===== src/rtl/imem_loader_if.sv =====
// imem_loader_if: byte-stream and imem write bus of the instruction-memory
// loader.
//   byte_valid/byte_data/byte_ready : inbound boot-link byte stream (valid/ready)
//   imem_we/imem_waddr/imem_wdata   : one-cycle write pulses into instruction memory
// The master modport is the loader side; the slave modport is the link/memory side.
interface imem_loader_if;
  logic        byte_valid;
  logic [7:0]  byte_data;
  logic        byte_ready;
  logic        imem_we;
  logic [31:0] imem_waddr;
  logic [31:0] imem_wdata;

  modport master (
    input  byte_valid, byte_data,
    output byte_ready, imem_we, imem_waddr, imem_wdata
  );

  modport slave (
    output byte_valid, byte_data,
    input  byte_ready, imem_we, imem_waddr, imem_wdata
  );
endinterface


===== src/rtl/imem_loader.sv =====
// imem_loader: receives a framed program image over a byte stream, assembles
// little-endian 32-bit words, writes each one to instruction memory with a
// single-cycle strobe, verifies the trailing XOR checksum and then raises
// loader_done to release instruction fetch.
//
// Frame: LEN_LO LEN_HI (word count N), N*4 data bytes, CSUM (XOR of all
// preceding frame bytes).
//
// Ports:
//   clk           clock
//   rst           asynchronous active-low reset
//   bus           imem_loader_if.master (byte stream in, imem write pulses out)
//   reload        one-cycle pulse: abort / re-arm for a new frame
//   loader_done   sticky: image written and checksum good
//   load_error    sticky: frame rejected
//   err_code      0 none, 1 checksum, 2 bad length, 3 timeout
//   words_written words written in the current frame
//
// Optional build macro IMEM_LOADER_TIMEOUT_EN adds a mid-frame idle timeout
// of TIMEOUT_CYCLES cycles (err_code 3). Without it the loader waits forever.
module imem_loader #(
  parameter logic [31:0] BASE_ADDR      = 32'h0000_0000,
  parameter int unsigned MAX_WORDS      = 256,
  parameter int unsigned TIMEOUT_CYCLES = 100000
) (
  input  logic                 clk,
  input  logic                 rst,
  imem_loader_if.master        bus,
  input  logic                 reload,
  output logic                 loader_done,
  output logic                 load_error,
  output logic [1:0]           err_code,
  output logic [15:0]          words_written
);

  typedef enum logic [2:0] {
    S_LEN_LO, S_LEN_HI, S_DATA, S_CSUM, S_DONE, S_ERR
  } state_t;

  localparam logic [16:0] MAX_WORDS_L = 17'(MAX_WORDS);

  state_t      state_q, state_d;
  logic [15:0] len_q, len_d;
  logic [1:0]  byte_cnt_q, byte_cnt_d;
  logic [23:0] word_q, word_d;       // first three bytes of the word in flight
  logic [15:0] index_q, index_d;     // doubles as words_written
  logic [7:0]  csum_q, csum_d;
  logic        we_q, we_d;
  logic [31:0] waddr_q, waddr_d;
  logic [31:0] wdata_q, wdata_d;
  logic        done_q, done_d;
  logic        err_q, err_d;
  logic [1:0]  err_code_q, err_code_d;

`ifdef IMEM_LOADER_TIMEOUT_EN
  localparam logic [31:0] TIMEOUT_LAST = 32'(TIMEOUT_CYCLES) - 32'd1;
  logic [31:0] idle_q, idle_d;
`endif

  logic        ready_state;
  logic        byte_ready;
  logic        accept;
  logic [15:0] len_full;

  assign ready_state = (state_q == S_LEN_LO) || (state_q == S_LEN_HI) ||
                       (state_q == S_DATA)   || (state_q == S_CSUM);
  // Gating with rst keeps ready low for the whole reset interval; gating with
  // reload guarantees a byte offered alongside reload is never consumed.
  assign byte_ready  = rst & ~reload & ready_state;
  assign accept      = bus.byte_valid & byte_ready;
  assign len_full    = {bus.byte_data, len_q[7:0]};

  always_comb begin
    state_d    = state_q;
    len_d      = len_q;
    byte_cnt_d = byte_cnt_q;
    word_d     = word_q;
    index_d    = index_q;
    csum_d     = csum_q;
    we_d       = 1'b0;
    waddr_d    = waddr_q;
    wdata_d    = wdata_q;
    done_d     = done_q;
    err_d      = err_q;
    err_code_d = err_code_q;
`ifdef IMEM_LOADER_TIMEOUT_EN
    idle_d     = idle_q;
`endif

    if (reload) begin
      // Partial word and any write that would have followed are dropped.
      state_d    = S_LEN_LO;
      byte_cnt_d = 2'd0;
      word_d     = 24'd0;
      index_d    = 16'd0;
      csum_d     = 8'd0;
      waddr_d    = BASE_ADDR;
      done_d     = 1'b0;
      err_d      = 1'b0;
      err_code_d = 2'd0;
`ifdef IMEM_LOADER_TIMEOUT_EN
      idle_d     = 32'd0;
`endif
    end else begin
      case (state_q)
        S_LEN_LO: if (accept) begin
          len_d[7:0] = bus.byte_data;
          csum_d     = csum_q ^ bus.byte_data;
          state_d    = S_LEN_HI;
        end
        S_LEN_HI: if (accept) begin
          len_d[15:8] = bus.byte_data;
          csum_d      = csum_q ^ bus.byte_data;
          byte_cnt_d  = 2'd0;
          if (len_full == 16'd0 || {1'b0, len_full} > MAX_WORDS_L) begin
            state_d    = S_ERR;
            err_d      = 1'b1;
            err_code_d = 2'd2;
          end else begin
            state_d = S_DATA;
          end
        end
        S_DATA: if (accept) begin
          csum_d     = csum_q ^ bus.byte_data;
          byte_cnt_d = byte_cnt_q + 2'd1;
          word_d     = {bus.byte_data, word_q[23:8]};
          if (byte_cnt_q == 2'd3) begin
            we_d    = 1'b1;
            wdata_d = {bus.byte_data, word_q};
            waddr_d = BASE_ADDR + {14'd0, index_q, 2'b00};
            index_d = index_q + 16'd1;
            if (index_q == len_q - 16'd1) state_d = S_CSUM;
          end
        end
        S_CSUM: if (accept) begin
          if (bus.byte_data == csum_q) begin
            state_d = S_DONE;
            done_d  = 1'b1;
          end else begin
            state_d    = S_ERR;
            err_d      = 1'b1;
            err_code_d = 2'd1;
          end
        end
        default: ;  // S_DONE / S_ERR hold until reload
      endcase

`ifdef IMEM_LOADER_TIMEOUT_EN
      // Only mid-frame states count idle cycles; waiting for LEN_LO is legal.
      if (state_q == S_LEN_HI || state_q == S_DATA || state_q == S_CSUM) begin
        if (accept) begin
          idle_d = 32'd0;
        end else if (idle_q >= TIMEOUT_LAST) begin
          idle_d     = 32'd0;
          state_d    = S_ERR;
          err_d      = 1'b1;
          err_code_d = 2'd3;
        end else begin
          idle_d = idle_q + 32'd1;
        end
      end else begin
        idle_d = 32'd0;
      end
`endif
    end
  end

  always_ff @(posedge clk or negedge rst) begin
    if (!rst) begin
      state_q    <= S_LEN_LO;
      len_q      <= 16'd0;
      byte_cnt_q <= 2'd0;
      word_q     <= 24'd0;
      index_q    <= 16'd0;
      csum_q     <= 8'd0;
      we_q       <= 1'b0;
      waddr_q    <= BASE_ADDR;
      wdata_q    <= 32'd0;
      done_q     <= 1'b0;
      err_q      <= 1'b0;
      err_code_q <= 2'd0;
`ifdef IMEM_LOADER_TIMEOUT_EN
      idle_q     <= 32'd0;
`endif
    end else begin
      state_q    <= state_d;
      len_q      <= len_d;
      byte_cnt_q <= byte_cnt_d;
      word_q     <= word_d;
      index_q    <= index_d;
      csum_q     <= csum_d;
      we_q       <= we_d;
      waddr_q    <= waddr_d;
      wdata_q    <= wdata_d;
      done_q     <= done_d;
      err_q      <= err_d;
      err_code_q <= err_code_d;
`ifdef IMEM_LOADER_TIMEOUT_EN
      idle_q     <= idle_d;
`endif
    end
  end

  assign bus.byte_ready = byte_ready;
  assign bus.imem_we    = we_q;
  assign bus.imem_waddr = waddr_q;
  assign bus.imem_wdata = wdata_q;
  assign loader_done    = done_q;
  assign load_error     = err_q;
  assign err_code       = err_code_q;
  assign words_written  = index_q;

endmodule


===== src/flat_wrapper.sv =====
// flat-port wrapper written by rule: the top's interface ports become plain ports
module imem_loader_flat 
#(
  parameter logic [31:0] BASE_ADDR      = 32'h0000_0000,
  parameter int unsigned MAX_WORDS      = 256,
  parameter int unsigned TIMEOUT_CYCLES = 100000
)
  (clk, rst, reload, loader_done, load_error, err_code, words_written, bus_byte_valid, bus_byte_data, bus_byte_ready, bus_imem_we, bus_imem_waddr, bus_imem_wdata);
  imem_loader_if bus_i ();
  input  logic clk;
  input  logic rst;
  input  logic reload;
  output logic loader_done;
  output logic load_error;
  output logic [1:0] err_code;
  output logic [15:0] words_written;
  input wire logic [$bits(bus_i.byte_valid)-1:0] bus_byte_valid;
  input wire logic [$bits(bus_i.byte_data)-1:0] bus_byte_data;
  output wire logic [$bits(bus_i.byte_ready)-1:0] bus_byte_ready;
  output wire logic [$bits(bus_i.imem_we)-1:0] bus_imem_we;
  output wire logic [$bits(bus_i.imem_waddr)-1:0] bus_imem_waddr;
  output wire logic [$bits(bus_i.imem_wdata)-1:0] bus_imem_wdata;
  assign bus_i.byte_valid = bus_byte_valid;
  assign bus_i.byte_data = bus_byte_data;
  assign bus_byte_ready = bus_i.byte_ready;
  assign bus_imem_we = bus_i.imem_we;
  assign bus_imem_waddr = bus_i.imem_waddr;
  assign bus_imem_wdata = bus_i.imem_wdata;
  imem_loader #(.BASE_ADDR(BASE_ADDR), .MAX_WORDS(MAX_WORDS), .TIMEOUT_CYCLES(TIMEOUT_CYCLES)) u_core (.clk(clk), .rst(rst), .bus(bus_i), .reload(reload), .loader_done(loader_done), .load_error(load_error), .err_code(err_code), .words_written(words_written));
endmodule

===== config.mk =====
export PLATFORM = ihp-sg13g2
export DESIGN_NAME = imem_loader_flat
export DESIGN_NICKNAME = d
export VERILOG_FILES = /design/src/rtl/imem_loader_if.sv /design/src/rtl/imem_loader.sv /design/src/flat_wrapper.sv
export SDC_FILE = /design/constraint.sdc
export NUM_CORES = 1
export LEC_CHECK = 0
export ABC_AREA = 1
export BUFFER_PORTS_ARGS = -buffer_cell sg13g2_buf_4
export CORE_MARGIN = 22
export CORE_UTILIZATION = 51
export DETAILED_ROUTE_END_ITERATION = 7
export GPL_ROUTABILITY_DRIVEN = 0
export PLACE_DENSITY = 0.77
export SLEW_MARGIN = 5
export SYNTH_ARGS = -nofsm -noshare
export SYNTH_HDL_FRONTEND = slang
export SYNTH_SLANG_ARGS = --single-unit

===== constraint.sdc =====
create_clock -name clk -period 2.8 [get_ports clk]
set_input_delay 0.7 -clock clk [delete_from_list [all_inputs] [get_ports clk]]
set_output_delay 0.7 -clock clk [all_outputs]
set_load 0.03 [all_outputs]

== Yosys cells after proc, flatten, opt, wreduce, memory -nomap -nowiden ==
Index checks and enable logic that the tools add are counted.

* Add/sub/neg operators: 3
* $lt $le $gt $ge: 1
* Equal/unequal tests: 14
* Mux-type cells: 48
* Bitwise gates (word level): 5
* Reductions and logical operators: 26

{| class="wikitable"
|+ Operators with widths
! kind !! number
|-
| 32-bit two-way mux || 4
|-
| 24-bit two-way mux || 3
|-
| 16-bit two-way mux || 4
|-
| 3-bit two-way mux || 8
|-
| 8-bit two-way mux || 3
|-
| 16-bit by 1-bit adder with 16-bit output, second input constant || 1
|-
| 16-bit equality test || 1
|-
| 16-bit by 9-bit greater-than comparator with 1-bit output, second input constant || 1
|-
| 16-bit zero test || 1
|-
| 2-bit two-way mux || 8
|-
| 16-bit by 1-bit subtractor with 16-bit output, second input constant || 1
|-
| 3-bit AND reduction || 5
|-
| 1-bit two-way mux || 14
|-
| 3-bit by 2-bit != test with 1-bit output, second input constant || 4
|-
| 3-bit != test, second input constant || 4
|-
| 3-bit one-hot mux with 4 select lines || 1
|-
| 2-bit nonzero test || 6
|-
| 8-bit equality test || 1
|-
| 2-bit one-hot mux with 2 select lines || 2
|-
| 8-bit bitwise XOR || 1
|-
| 7-bit AND reduction || 1
|-
| 3-bit by 2-bit equality test with 1-bit output, second input constant || 2
|-
| 3-bit nonzero test || 2
|-
| 5-bit AND reduction || 1
|-
| 12 further kinds || 18
|}

* Register bits: 138
* Input bits: 12
* Output and inout bits: 86
* Word-level logic and storage cells: 110

== Depth between registers and ports, before layout ==
Gate-level depths: netlist of the first run.

* Word-level depth: 9
* Mapped depth: 20
* Depth with buffers taken out: 20

== Worst setup path after synthesis of the first run ==
No wires, ideal clock.

* Kind: input port to flip-flop
* From: in reload
* To: reg u_core.index_q[14], in the netlist u_core.words_written[14]
* Library setup time: 0.126 ns
* Arrival time: 2.329 ns
* Required time: 2.674 ns
* Path slack: 0.345 ns
* Cell stages on the path: 16
* Buffers on the path: 2
* Path through: buf_4 > nor3_2 > nand2_2 > nor2_2 > nand2_1 > buf_4 > nor3_2 > nand3_1 > nor3_2 > nand4_1 > nor3_2 > and2_1 > nand2_2 > inv_1 > nor2_1 > nor3_2

* Cells in the longest elaborated chain, start to end: 6
* Elaborated cells between the ends (all ways): 9
* Those cells by class: mux: 1; bitwise: 4; reduce/logical: 4

{| class="wikitable"
|+ Ends and longest elaborated chain
! what !! line !! RTL
|-
| start, declared || flat_wrapper.sv:12 || <nowiki>input logic reload;</nowiki>
|-
| 1-bit inverter (no line) || -- ||
|-
| 1-bit AND (2 in series) || imem_loader.sv:69 || <nowiki>assign byte_ready = rst & ~reload & ready_state;</nowiki>
|-
| via bus_byte_ready || flat_wrapper.sv:19 || <nowiki>output wire logic [$bits(bus_i.byte_ready)-1:0] bus_byte_ready;</nowiki>
|-
| 1-bit AND || imem_loader.sv:70 || <nowiki>assign accept = bus.byte_valid & byte_ready;</nowiki>
|-
| 2-bit nonzero test (no line) || -- ||
|-
| 3-bit AND reduction (no line) || -- ||
|-
| end signal, assigned || imem_loader.sv:190 || <nowiki>index_q <= index_d;</nowiki>
|-
| end, declared || imem_loader.sv:46 || <nowiki>logic [15:0] index_q, index_d;</nowiki>
|}

The timed path passes the listed nets, and every way through them passes these cells.
A chain may end at the register's enable or synchronous reset.

== Worst setup path in the final report of the first run ==
* From: in rst
* To: reg u_core.index_q[14], in the netlist u_core.words_written[14]

* Cells in the longest elaborated chain, start to end: 5

{| class="wikitable"
|+ Ends and longest elaborated chain
! what !! line !! RTL
|-
| start, declared || flat_wrapper.sv:11 || <nowiki>input logic rst;</nowiki>
|-
| 1-bit AND (2 in series) || imem_loader.sv:69 ||
|-
| 1-bit AND || imem_loader.sv:70 ||
|-
| 2-bit nonzero test (no line) || -- ||
|-
| 3-bit AND reduction (no line) || -- ||
|}

No other way between the ends.

==> metrics.md, run 1 <==
| Metric | Value |
|---|---|
| Layout Nets | `795` |
| Routed vias/inst | `5.92` |
| Yosys top cell area share | `0.581` |
| Hold Slack | `0.287 ns` |
| FF+latch area | `5980 sq um` |
| CP Capture Type | `register` |
| Number of buffers added for setup after CTS | `0` |
| Yosys top cell by area | `dfrbpq_1` |
| Ys Warns | `1` |
| Area of the die | `34600 sq um` |
| Slew Viols, Final | `0` |
| Clock latency on the worst-skew pair | `roughly 0.36 ns` |
| Largest cells by area after synthesis | `dfrbpq_1 (58%), nand2_1 (9.7%), o21ai_1 (7.6%)` |
| Most frequent cells in the layout | `nand2_1 (137), dfrbpq_1 (122), o21ai_1 (86), buf_4 (81), inv_1 (78)` |
| Vias in the first global route | `4780` |
| Maxcap violations | `0` |
| Hold Crit Start | `u_core.bus.imem_waddr[4]$_DFFE_PN0P_` |
| Peak supply drop | `approximately 4 mV` |
| Flops & latches, synth | `122` |
| Largest net degree at the start of global routing | `17` |
| Port-buffer cells | `81` |
| R2r worst-path depth | `15` |
| RSZ-0062 raised after global routing | `no` |
| WL final | `20000 microns` |
| R2r setup slk | `0.68 ns` |
| CTS Sinks | `122` |
| Post-Synthesis Cell Area | `10300 sq um` |
| Tap cell count | `0` |
| First-pass GRT wire length | `31400 microns` |
| Worst hold path class | `reg -> reg` |
| Initial antenna violation count | `0` |
| CP arrival | `between 2 and 3 ns` |
| Placement Setup Slack | `0.158 ns` |
| CTS max path bufs | `3` |
| DRC | `0` |
| Post-route clock skew | `0.00382 ns` |
| Max-fanout violation count | `1` |
| Lkg Pwr | `522 nW` |
| DIE WIDTH | `186 microns` |
| CP Max Fanout | `8` |
| Failing checks | `max-fanout violations` |
| Area Overhead vs Synth | `28.0%` |
| Die height | `between 150 and 200 microns` |
| Fraction of layout cells with a size suffix above 1 | `0.183` |
| Drt pass-1 iters | `4` |
| Layout Utilization | `0.665` |
| Outcome | `finished, violations left` |
| Commonest non-fill, non-tap cell in the layout | `nand2_1` |
| Tot Pwr | `5.36 mW` |
| Max Fclk | `426 MHz` |
| Worst-path clk slew | `around 0.020 ns` |
| GRT Total Usage | `0.0797` |
| I/O Pins | `98` |
| Total gr overflow | `0` |
| Synth cell types | `25` |
| Detailed Route Iter0 Violations | `~170` |
| Required @ worst endpoint | `3.03 ns` |
| FILL cells | `925` |
| Htree depth | `5` |
| Core Box Area | `a little under 20000 sq um` |
| Slew at the pin closest to its max-slew limit | `0.288 ns` |
| Antenna Nets Post-Route | `0` |
| Num CTS Buffers | `49` |
| Ys flop type | `dfrbpq_1` |
| Worst Setup Start Kind | `primary input` |
| FF-to-FF End | `u_core.words_written[14]$_DFFE_PN0P_` |
| Sequential share of the synthesized area | `0.581` |
| Min Tclk post-route | `~2.3 ns` |
| Hold buffers post-CTS | `0` |
| Antenna diodes | `0` |
| Initial Util | `0.519` |
| Post_cts resized | `0` |
| Worst hold path endpoint | `u_core.bus.imem_waddr[4]$_DFFE_PN0P_` |
| CP Class | `in -> reg` |
| Synthesized area per cell | `16.4 sq um` |
| Post-DP HPWL | `15200 microns` |
| Cell Rows | `37` |
| Hold Path Stages | `2` |
| WL/cell | `25.4 microns` |
| Mapped Cells | `626` |
| Multi-input logic area | `3600 sq um` |
| Via count | `roughly 4700` |
| Root Buffer | `buf_8` |
| Tcrit/Tclk final | `0.838` |
| Endpoints failing hold | `0` |
| Pwr Density | `407 nW/um^2` |
| Worst r2r src | `u_core.state_q[1]$_DFFE_PN0P_` |
| Final setup fails | `0` |
| Worst Slack Setup Final | `0.453 ns` |
| Setup tns final | `0 ns` |
| CTS tree | `done` |
| Relative slew slack | `0.885` |
-- per-layer routing --
layer	share of wire	routed length, microns	vias up	track usage
Metal5	0	0	-	0
Metal4	0.034	681	0	0.00186
Metal2	0.53	10600	2151	0.203
Metal1	-	-	2419	-
Metal3	0.44	8720	90	0.123
-- where the power goes --
| part | internal (mW) | switching [mW] | total (mW) |
|---|---|---|---|
| clock network | 1.70 | 0.662 | 2.36 |
| registers | 2.53 | 0.0648 | 2.60 |
| logic | 0.162 | 0.244 | 0.406 |
-- through the flow --
step	instance area, sq um	cells
6_report	13200	787
5_1_grt	13200	787
4_1_cts	13200	787
3_5_place_dp	11600	732
3_3_place_gp	11600	732
2_1_floorplan	10400	641
-- worst max-delay path, stage by stage --
cell	delay [ns]
buf_4	0.09
inv_1	0.05
nor3_2	0.10
nand2_2	0.13
nor2_2	0.13
nand2_1	0.21
nor3_2	0.14
nand3_1	0.14
nor3_2	0.13
nand4_1	0.22
nor3_2	0.15
and2_1	0.15
nand2_2	0.06
inv_1	0.05
nor2_1	0.04
nor3_2	0.06
-- worst max-delay path by stage --
stage	start	slack [ns]	depth (start not counted)	end
after floorplan	reload	0.34	16	u_core.words_written[14]$_DFFE_PN0P_
after global placement	rst	0.26	16	u_core.words_written[14]$_DFFE_PN0P_
after detailed placement	rst	0.16	16	u_core.words_written[14]$_DFFE_PN0P_
after CTS	rst	0.50	16	u_core.words_written[14]$_DFFE_PN0P_
after global routing	rst	0.26	16	u_core.words_written[14]$_DFFE_PN0P_
final	rst	0.45	16	u_core.words_written[14]$_DFFE_PN0P_
-- area by class of cell --
cell class / count / area share
Multi-Input combinational cell: 391 / 0.274
Clock buffer: 49 / 0.114
Sequential cell: 122 / 0.454
Inverter: 73 / 0.0303
Timing Repair Buffer: 130 / 0.116
Tie cell: 16 / 0.00882
Clock inverter: 6 / 0.00248
-- state kept, by name, summed over array words and instances, names as in the netlist --
signal	flops
u_core.words_written	16
u_core.loader_done	1
u_core.word_q	24
u_core.byte_cnt_q	2
u_core.load_error	1
u_core.bus.imem_wdata	32
u_core.err_code	2
u_core.csum_q	8
u_core.state_q	3
u_core.bus.imem_waddr	16
u_core.bus.imem_we	1
u_core.len_q	16
-- kinds of logic after synthesis --
logic type      count (synthesis)  synth area share
other cells                     1          0.000706
simple gates                  255             0.203
xor+xnor                       24            0.0339
compound gates                 97            0.0866
mux                            15            0.0265
flops                         122             0.581
buf+inv                       112            0.0677
-- Yosys cell counts (5+ instances only) --
cell type  count
xnor2_1       14
nor3_2         8
inv_1         72
nand2_1      137
nor3_1        20
buf_1         37
nor4_1         5
dfrbpq_1     122
nor2_1        37
a21oi_1        8
mux2_1        15
nand4_1        6
nand3_1       30
o21ai_1       86
xor2_1        10
No activity file was read; power rests on OpenSTA's default activity.
==> inputs of run 2 (changes only) <==
==> constraint.sdc (replaced) <==
create_clock -name clk -period 2.32 [get_ports clk]
set_input_delay 0.58 -clock clk [delete_from_list [all_inputs] [get_ports clk]]
set_output_delay 0.58 -clock clk [all_outputs]
set_load 0.03 [all_outputs]
==> run 2 against run 1 <==
Critical path type is now reg -> reg; combinational power up 21%; the run still ends with max-fanout violations unresolved; critical path depth down 2; worst hold slack worse by 0.0026 ns; wire length down 0.17%; sequential power up 20%.
==> metrics.md, run 2 (synthesis gave the netlist of run 1 again) <==
| Metric | Value |
|---|---|
| Outcome | `finished, violations left` |
| Failing checks | `max-fanout violations` |
| Pwr Density | `489 nW/um^2` |
| Largest net degree at the start of global routing | `17` |
| Core Box Area | `19800 sq um` |
| Initial Util | `0.519` |
| P_int | `5.30 mW` |
| CP Class | `reg -> reg` |
| First-pass GRT wire length | `approximately 32000 microns` |
| Clock power share | `0.440` |
| Comb pwr share | `0.076` |
| CP Max Fanout | `5` |
| Vias in the first global route | `4763` |
| Most frequent cells in the layout | `nand2_1 (137), dfrbpq_1 (122), o21ai_1 (86), buf_4 (81), inv_1 (78)` |
| CP Capture Type | `register` |
| Number of buffers added for setup after CTS | `0` |
| Placed cells | `around 740` |
| Tot Pwr | `between 6 and 7 mW` |
| Maxcap violations | `0` |
| Switching part of the total | `0.180` |
| Highest metal used | `Metal4` |
| Post-Layout Cell Count | `795` |
| Slew at the pin closest to its max-slew limit | `0.348 ns` |
| FILL cells | `928` |
| Placement Setup Slack | `0.0413 ns` |
| Antenna diodes | `0` |
| RSZ-0062 raised after global routing | `no` |
| Worst hold path class | `reg -> reg` |
| Sw Pwr | `1.17 mW` |
| Clock latency on the worst-skew pair | `0.38 ns` |
| Area Overhead vs Synth | `28.6%` |
| Crit-path slowest cell | `nand4_1` |
| Initial antenna violation count | `0` |
| Max-fanout violation count | `1` |
| Htree depth | `5` |
| Max Fclk | `504 MHz` |
| Peak supply drop | `4.83 mV` |
| Final setup fails | `0` |
| Num CTS Buffers | `49` |
| Worst-path clk slew | `approximately 0.020 ns` |
| DRC | `0` |
| Lkg Pwr | `517 nW` |
| Delay of the slowest critical-path stage | `0.28 ns` |
| CTS Sinks | `122` |
| CTS tree | `done` |
| WL final | `~20000 microns` |
| Cell Rows | `37` |
| Tcrit/Tclk final | `0.855` |
| Layout Nets | `803` |
| Relative slew slack | `0.861` |
| Slew Viols, Final | `0` |
| Tap cell count | `0` |
| Min Tclk post-route | `~2.0 ns` |
| Antenna Nets Post-Route | `0` |
| Root Buffer | `buf_8` |
| Setup tns final | `0 ns` |
| Hold buffers post-CTS | `0` |
| Part of the power in registers | `0.484` |
| Post_cts resized | `0` |
| Worst Slack Setup Final | `about 0.34 ns` |
| Detail Route Metal4 WL | `320 microns` |
| Fraction of layout cells with a size suffix above 1 | `0.184` |
| Detailed Route Iter0 Violations | `208` |
| I/O Pins | `98` |
| Commonest non-fill, non-tap cell in the layout | `nand2_1` |
| Via count | `4597` |
| CTS max path bufs | `3` |
| DIE WIDTH | `186 microns` |
| Drt pass-1 iters | `5` |
| Routed vias/inst | `5.78` |
| Required @ worst endpoint | `between 2 and 3 ns` |
| Die height | `~190 microns` |
| GRT Total Usage | `0.0804` |
| Worst path cell trace | `nor2_2, nand4_1, nor3_2, nand4_1, nor3_2, nand4_1, nand3_1, nand2_1, nor2_1, nand2_1, nand2_2, nand2_1, nand2_1, nand2_1` |
| WL Metal3 | `8690 microns` |
| Total gr overflow | `0` |
| Worst Setup Start Kind | `register` |
| WL/cell | `25.2 microns` |
| Post-DP HPWL | `15000 microns` |
| WL Metal2 | `11000 microns` |
| Hold Slack | `approximately 0.28 ns` |
| Endpoints failing hold | `0` |
| CP arrival | `2.24 ns` |
| Most used cell, CP | `nand2_1` |
| Post-route clock skew | `0.0330 ns` |
| Area of the die | `34600 sq um` |
| Port-buffer cells | `81` |
| Max reg flops | `32` |
==> run 2: final cells by class <==
type / instances / area (sq um) / area share
Sequential cell: 122 / 5980 / 0.452
Clock buffer: 49 / 1500 / 0.114
Clock inverter: 6 / 32.7 / 0.00247
Multi-Input combinational cell: 391 / 3600 / 0.272
Inverter: 73 / 399 / 0.0302
Tie cell: 16 / 116 / 0.00878
Timing Repair Buffer: 138 / 1590 / 0.120
==> run 2: metal layers <==
metal   global-route usage  vias to the layer above
Metal1                   -                     2432
Metal2               0.207                     2097
Metal3               0.125                       68
Metal4                   0                        0
Metal5                   0                        -
==> run 2: power by group through the flow <==
stage / clock (mW) / sequential [mW] / combinational [mW]
final: 2.84 / 3.13 / 0.491
after detailed placement: 0 / 3.15 / 0.483
after CTS: 2.86 / 3.13 / 0.488
after floorplan: 0 / 3.14 / 0.355
after global routing: 2.98 / 3.14 / 0.555
after global placement: 0 / 3.15 / 0.469
==> run 2: through the flow <==
| stage | utilization | area [sq um] |
|---|---|---|
| detailed placement | 0.589 | 11700 |
| finish | 0.668 | 13200 |
| CTS | 0.667 | 13200 |
| global route | 0.668 | 13200 |
| floorplan | - | 10400 |
| global placement | 0.589 | 11700 |
==> run 2: critical path: cells and delay by family (launching register included) <==
kind,cells,cell delay (ns)
simple gates,14,1.64
flops,1,0.21
==> run 2: worst paths after layout <==
kind                                                         endpoint  cells after the start  slack, ns                     startpoint
worst max-delay path                    u_core.state_q[1]$_DFFE_PN0P_                     14       0.34    u_core.len_q[1]$_DFFE_PN0P_
worst min-delay path            u_core.bus.imem_wdata[20]$_DFFE_PN0P_                      1       0.28  u_core.word_q[20]$_DFFE_PN0P_
worst max register to register          u_core.state_q[1]$_DFFE_PN0P_                     14       0.34    u_core.len_q[1]$_DFFE_PN0P_
worst min register to register  u_core.bus.imem_wdata[20]$_DFFE_PN0P_                      1       0.28  u_core.word_q[20]$_DFFE_PN0P_
max in group asynchronous       u_core.bus.imem_waddr[13]$_DFFE_PN0P_                      6       0.69                            rst
min in group asynchronous              u_core.err_code[1]$_DFFE_PN0P_                      1       0.40                            rst
==> inputs of run 3 (changes only) <==
==> constraint.sdc (replaced) <==
create_clock -name clk -period 2 [get_ports clk]
set_input_delay 0.2 -clock clk [delete_from_list [all_inputs] [get_ports clk]]
set_output_delay 0.2 -clock clk [all_outputs]
set_load 0.03 [all_outputs]
==> run 3 against run 2 <==
The run ends with max-fanout violations, negative setup slack unresolved; die area is the same; first-iteration DRC count grew 2.9%; worst hold slack lost 0.25 ns; flip-flop and latch count is the same; cell count grew 2.1%; critical endpoint unchanged.
==> metrics.md, run 3 (synthesis gave the netlist of run 1 again) <==
| Metric | Value |
|---|---|
| WP buf/inv | `1` |
| DIE WIDTH | `186 microns` |
| Maxcap violations | `0` |
| Initial Util | `0.519` |
| Delay of the slowest critical-path stage | `0.20 ns` |
| Placement Setup Slack | `0.0543 ns` |
| Worst hold path class | `in -> reg` |
| Sw Pwr | `~1.4 mW` |
| Post-DP HPWL | `15400 microns` |
| Comb pwr share | `0.082` |
| Most frequent cells in the layout | `nand2_1 (133), dfrbpq_1 (119), o21ai_1 (86), buf_4 (81), inv_1 (77)` |
| Slew Viols, Final | `0` |
| Worst Slack Setup Final | `-0.0138 ns` |
| Layout Nets | `820` |
| Drt pass-1 iters | `4` |
| Fin area | `13400 sq um` |
| Required @ worst endpoint | `2.24 ns` |
| Antenna diodes | `0` |
| CTS tree | `done` |
| Vias in the first global route | `4878` |
| Cell Rows | `37` |
| I/O Pins | `98` |
| Tot Pwr | `~7.6 mW` |
| Clock power share | `0.438` |
| Post-Layout Cell Count | `812` |
| Part of the power in registers | `0.480` |
| Crit-path slowest cell | `dfrbpq_2` |
| CP Capture Type | `register` |
| Die height | `186 microns` |
| Port-buffer cells | `81` |
| Min Tclk post-route | `roughly 2 ns` |
| Tcrit/Tclk final | `1.01` |
| Pwr Density | `approximately 570 nW/um^2` |
| Most used cell, CP | `nand2_2` |
| Endpoints failing hold | `0` |
| R2r worst-path depth | `16` |
| Worst path cell trace | `nor2_2, nand4_1, nor3_2, nand3_1, nor3_2, nand3_1, buf_1, nand2_1, nand2_2, xnor2_1, nor2b_2, nand2_2, nand2_2, nand2_2, nand2_1, nand2_1` |
| Antenna Nets Post-Route | `0` |
| Core Box Area | `around 20000 sq um` |
| CTS max path bufs | `3` |
| Area Overhead vs Synth | `30.2%` |
| Worst-path clk slew | `around 0.02 ns` |
| CP arrival | `2.26 ns` |
| Crit path max-delay family | `simple AND/OR/NAND/NOR gates` |
| Largest net degree at the start of global routing | `17` |
| Detailed Route Iter0 Violations | `214` |
| Lkg Pwr | `just over 500 nW` |
| Relative slew slack | `0.868` |
| Via count | `4810` |
| Max reg flops | `32` |
| Hold Slack | `0.0329 ns` |
| Max-fanout violation count | `1` |
| GRT Total Usage | `0.0845` |
| Initial antenna violation count | `0` |
| Layout Utilization | `0.676` |
| Worst Setup Start Kind | `register` |
| Peak supply drop | `~9 mV` |
| Hold Crit Start | `bus_byte_data[0]` |
| Root Buffer | `buf_8` |
| Num CTS Buffers | `49` |
| First-pass GRT wire length | `33100 microns` |
| WL final | `between 20000 and 25000 microns` |
| CP Max Fanout | `5` |
| R2r setup slk | `-0.01 ns` |
| Area of the die | `34600 sq um` |
| Hold Path Stages | `3` |
| DRC | `0` |
| Failing checks | `max-fanout violations, negative setup slack` |
| Tap cell count | `0` |
| Outcome | `finished, violations left` |
| Placed cells | `735` |
| Max Fclk | `497 MHz` |
| Worst hold path endpoint | `u_core.word_q[16]$_DFFE_PN0P_` |
| Slew at the pin closest to its max-slew limit | `0.330 ns` |
| Worst r2r src | `u_core.len_q[0]$_DFFE_PN0P_` |
| Htree depth | `5` |
| Area after DPL | `11600 sq um` |
| Final setup fails | `3` |
| P_int | `around 6 mW` |
| Setup tns final | `-0.0186 ns` |
| WL/cell | `26.4 microns` |
| RSZ-0062 raised after global routing | `yes` |
| Total gr overflow | `0` |
| Post-route clock skew | `0.00958 ns` |
| CP Class | `reg -> reg` |
| Fraction of layout cells with a size suffix above 1 | `0.193` |
| CTS Sinks | `approximately 120` |
| Switching part of the total | `0.186` |
| Routed vias/inst | `5.92` |
| Commonest non-fill, non-tap cell in the layout | `nand2_1` |
| FF-to-FF End | `u_core.state_q[1]$_DFFE_PN0P_` |
| Clock latency on the worst-skew pair | `0.37 ns` |
==> run 3: cell types whose count changed in the layout (fill, tap and decap cells not counted), moves of 2 or more <==
cell / previous run / this run
nand2_1: 137 / 133
nand2_2: 3 / 7
dfrbpq_1: 122 / 119
nor2_2: 2 / 4
nor2_1: 37 / 35
buf_1: 55 / 72
dfrbpq_2: 0 / 3
==> run 3: layout make-up <==
class,instances,area [sq um]
Timing Repair Buffer,155,1720
Clock inverter,6,32.7
Tie cell,16,116
Sequential cell,122,5980
Fill cell,900,6410
Multi-Input combinational cell,391,3630
Inverter,73,401
Clock buffer,49,1500
==> run 3: power groups by stage <==
stage               registers [mW]  clock network (mW)  logic, mW
global placement              3.65                   0      0.543
detailed placement            3.66                   0      0.561
CTS                           3.64                3.34      0.571
finish                        3.64                3.32      0.620
floorplan                     3.64                   0      0.412
global route                  3.65                3.48      0.688
==> run 3: tightest hold or removal path, stage by stage <==
cell	delay, ns
buf_4	0.07
nand2_1	0.04
o21ai_1	0.04
==> run 3: worst max path at each step <==
stage	start	endpoint	slack, ns	cells after the start
global route	u_core.len_q[0]$_DFFE_PN0P_	u_core.state_q[1]$_DFFE_PN0P_	-0.21	16
global placement	rst	u_core.words_written[14]$_DFFE_PN0P_	0.13	16
CTS	u_core.state_q[1]$_DFFE_PN0P_	u_core.words_written[14]$_DFFE_PN0P_	0.02	15
detailed placement	u_core.state_q[1]$_DFFE_PN0P_	u_core.words_written[14]$_DFFE_PN0P_	0.05	15
floorplan	reload	u_core.words_written[14]$_DFFE_PN0P_	0.04	16
finish	u_core.len_q[0]$_DFFE_PN0P_	u_core.state_q[1]$_DFFE_PN0P_	-0.01	16
==> run 3: layer usage <==
layer	track usage	vias to the layer above	wire (microns)
Metal5	0	-	19
Metal4	0.000265	2	695
Metal3	0.127	105	8970
Metal2	0.223	2231	11800
Metal1	-	2472	-
==> run 3: what timing repair did <==
item,in CTS,in global routing
gates resized for setup,0,12
setup buffers,0,22
endpoints found under the hold margin,0,3
hold buffers,0,1
setup endpoints to repair,0,8
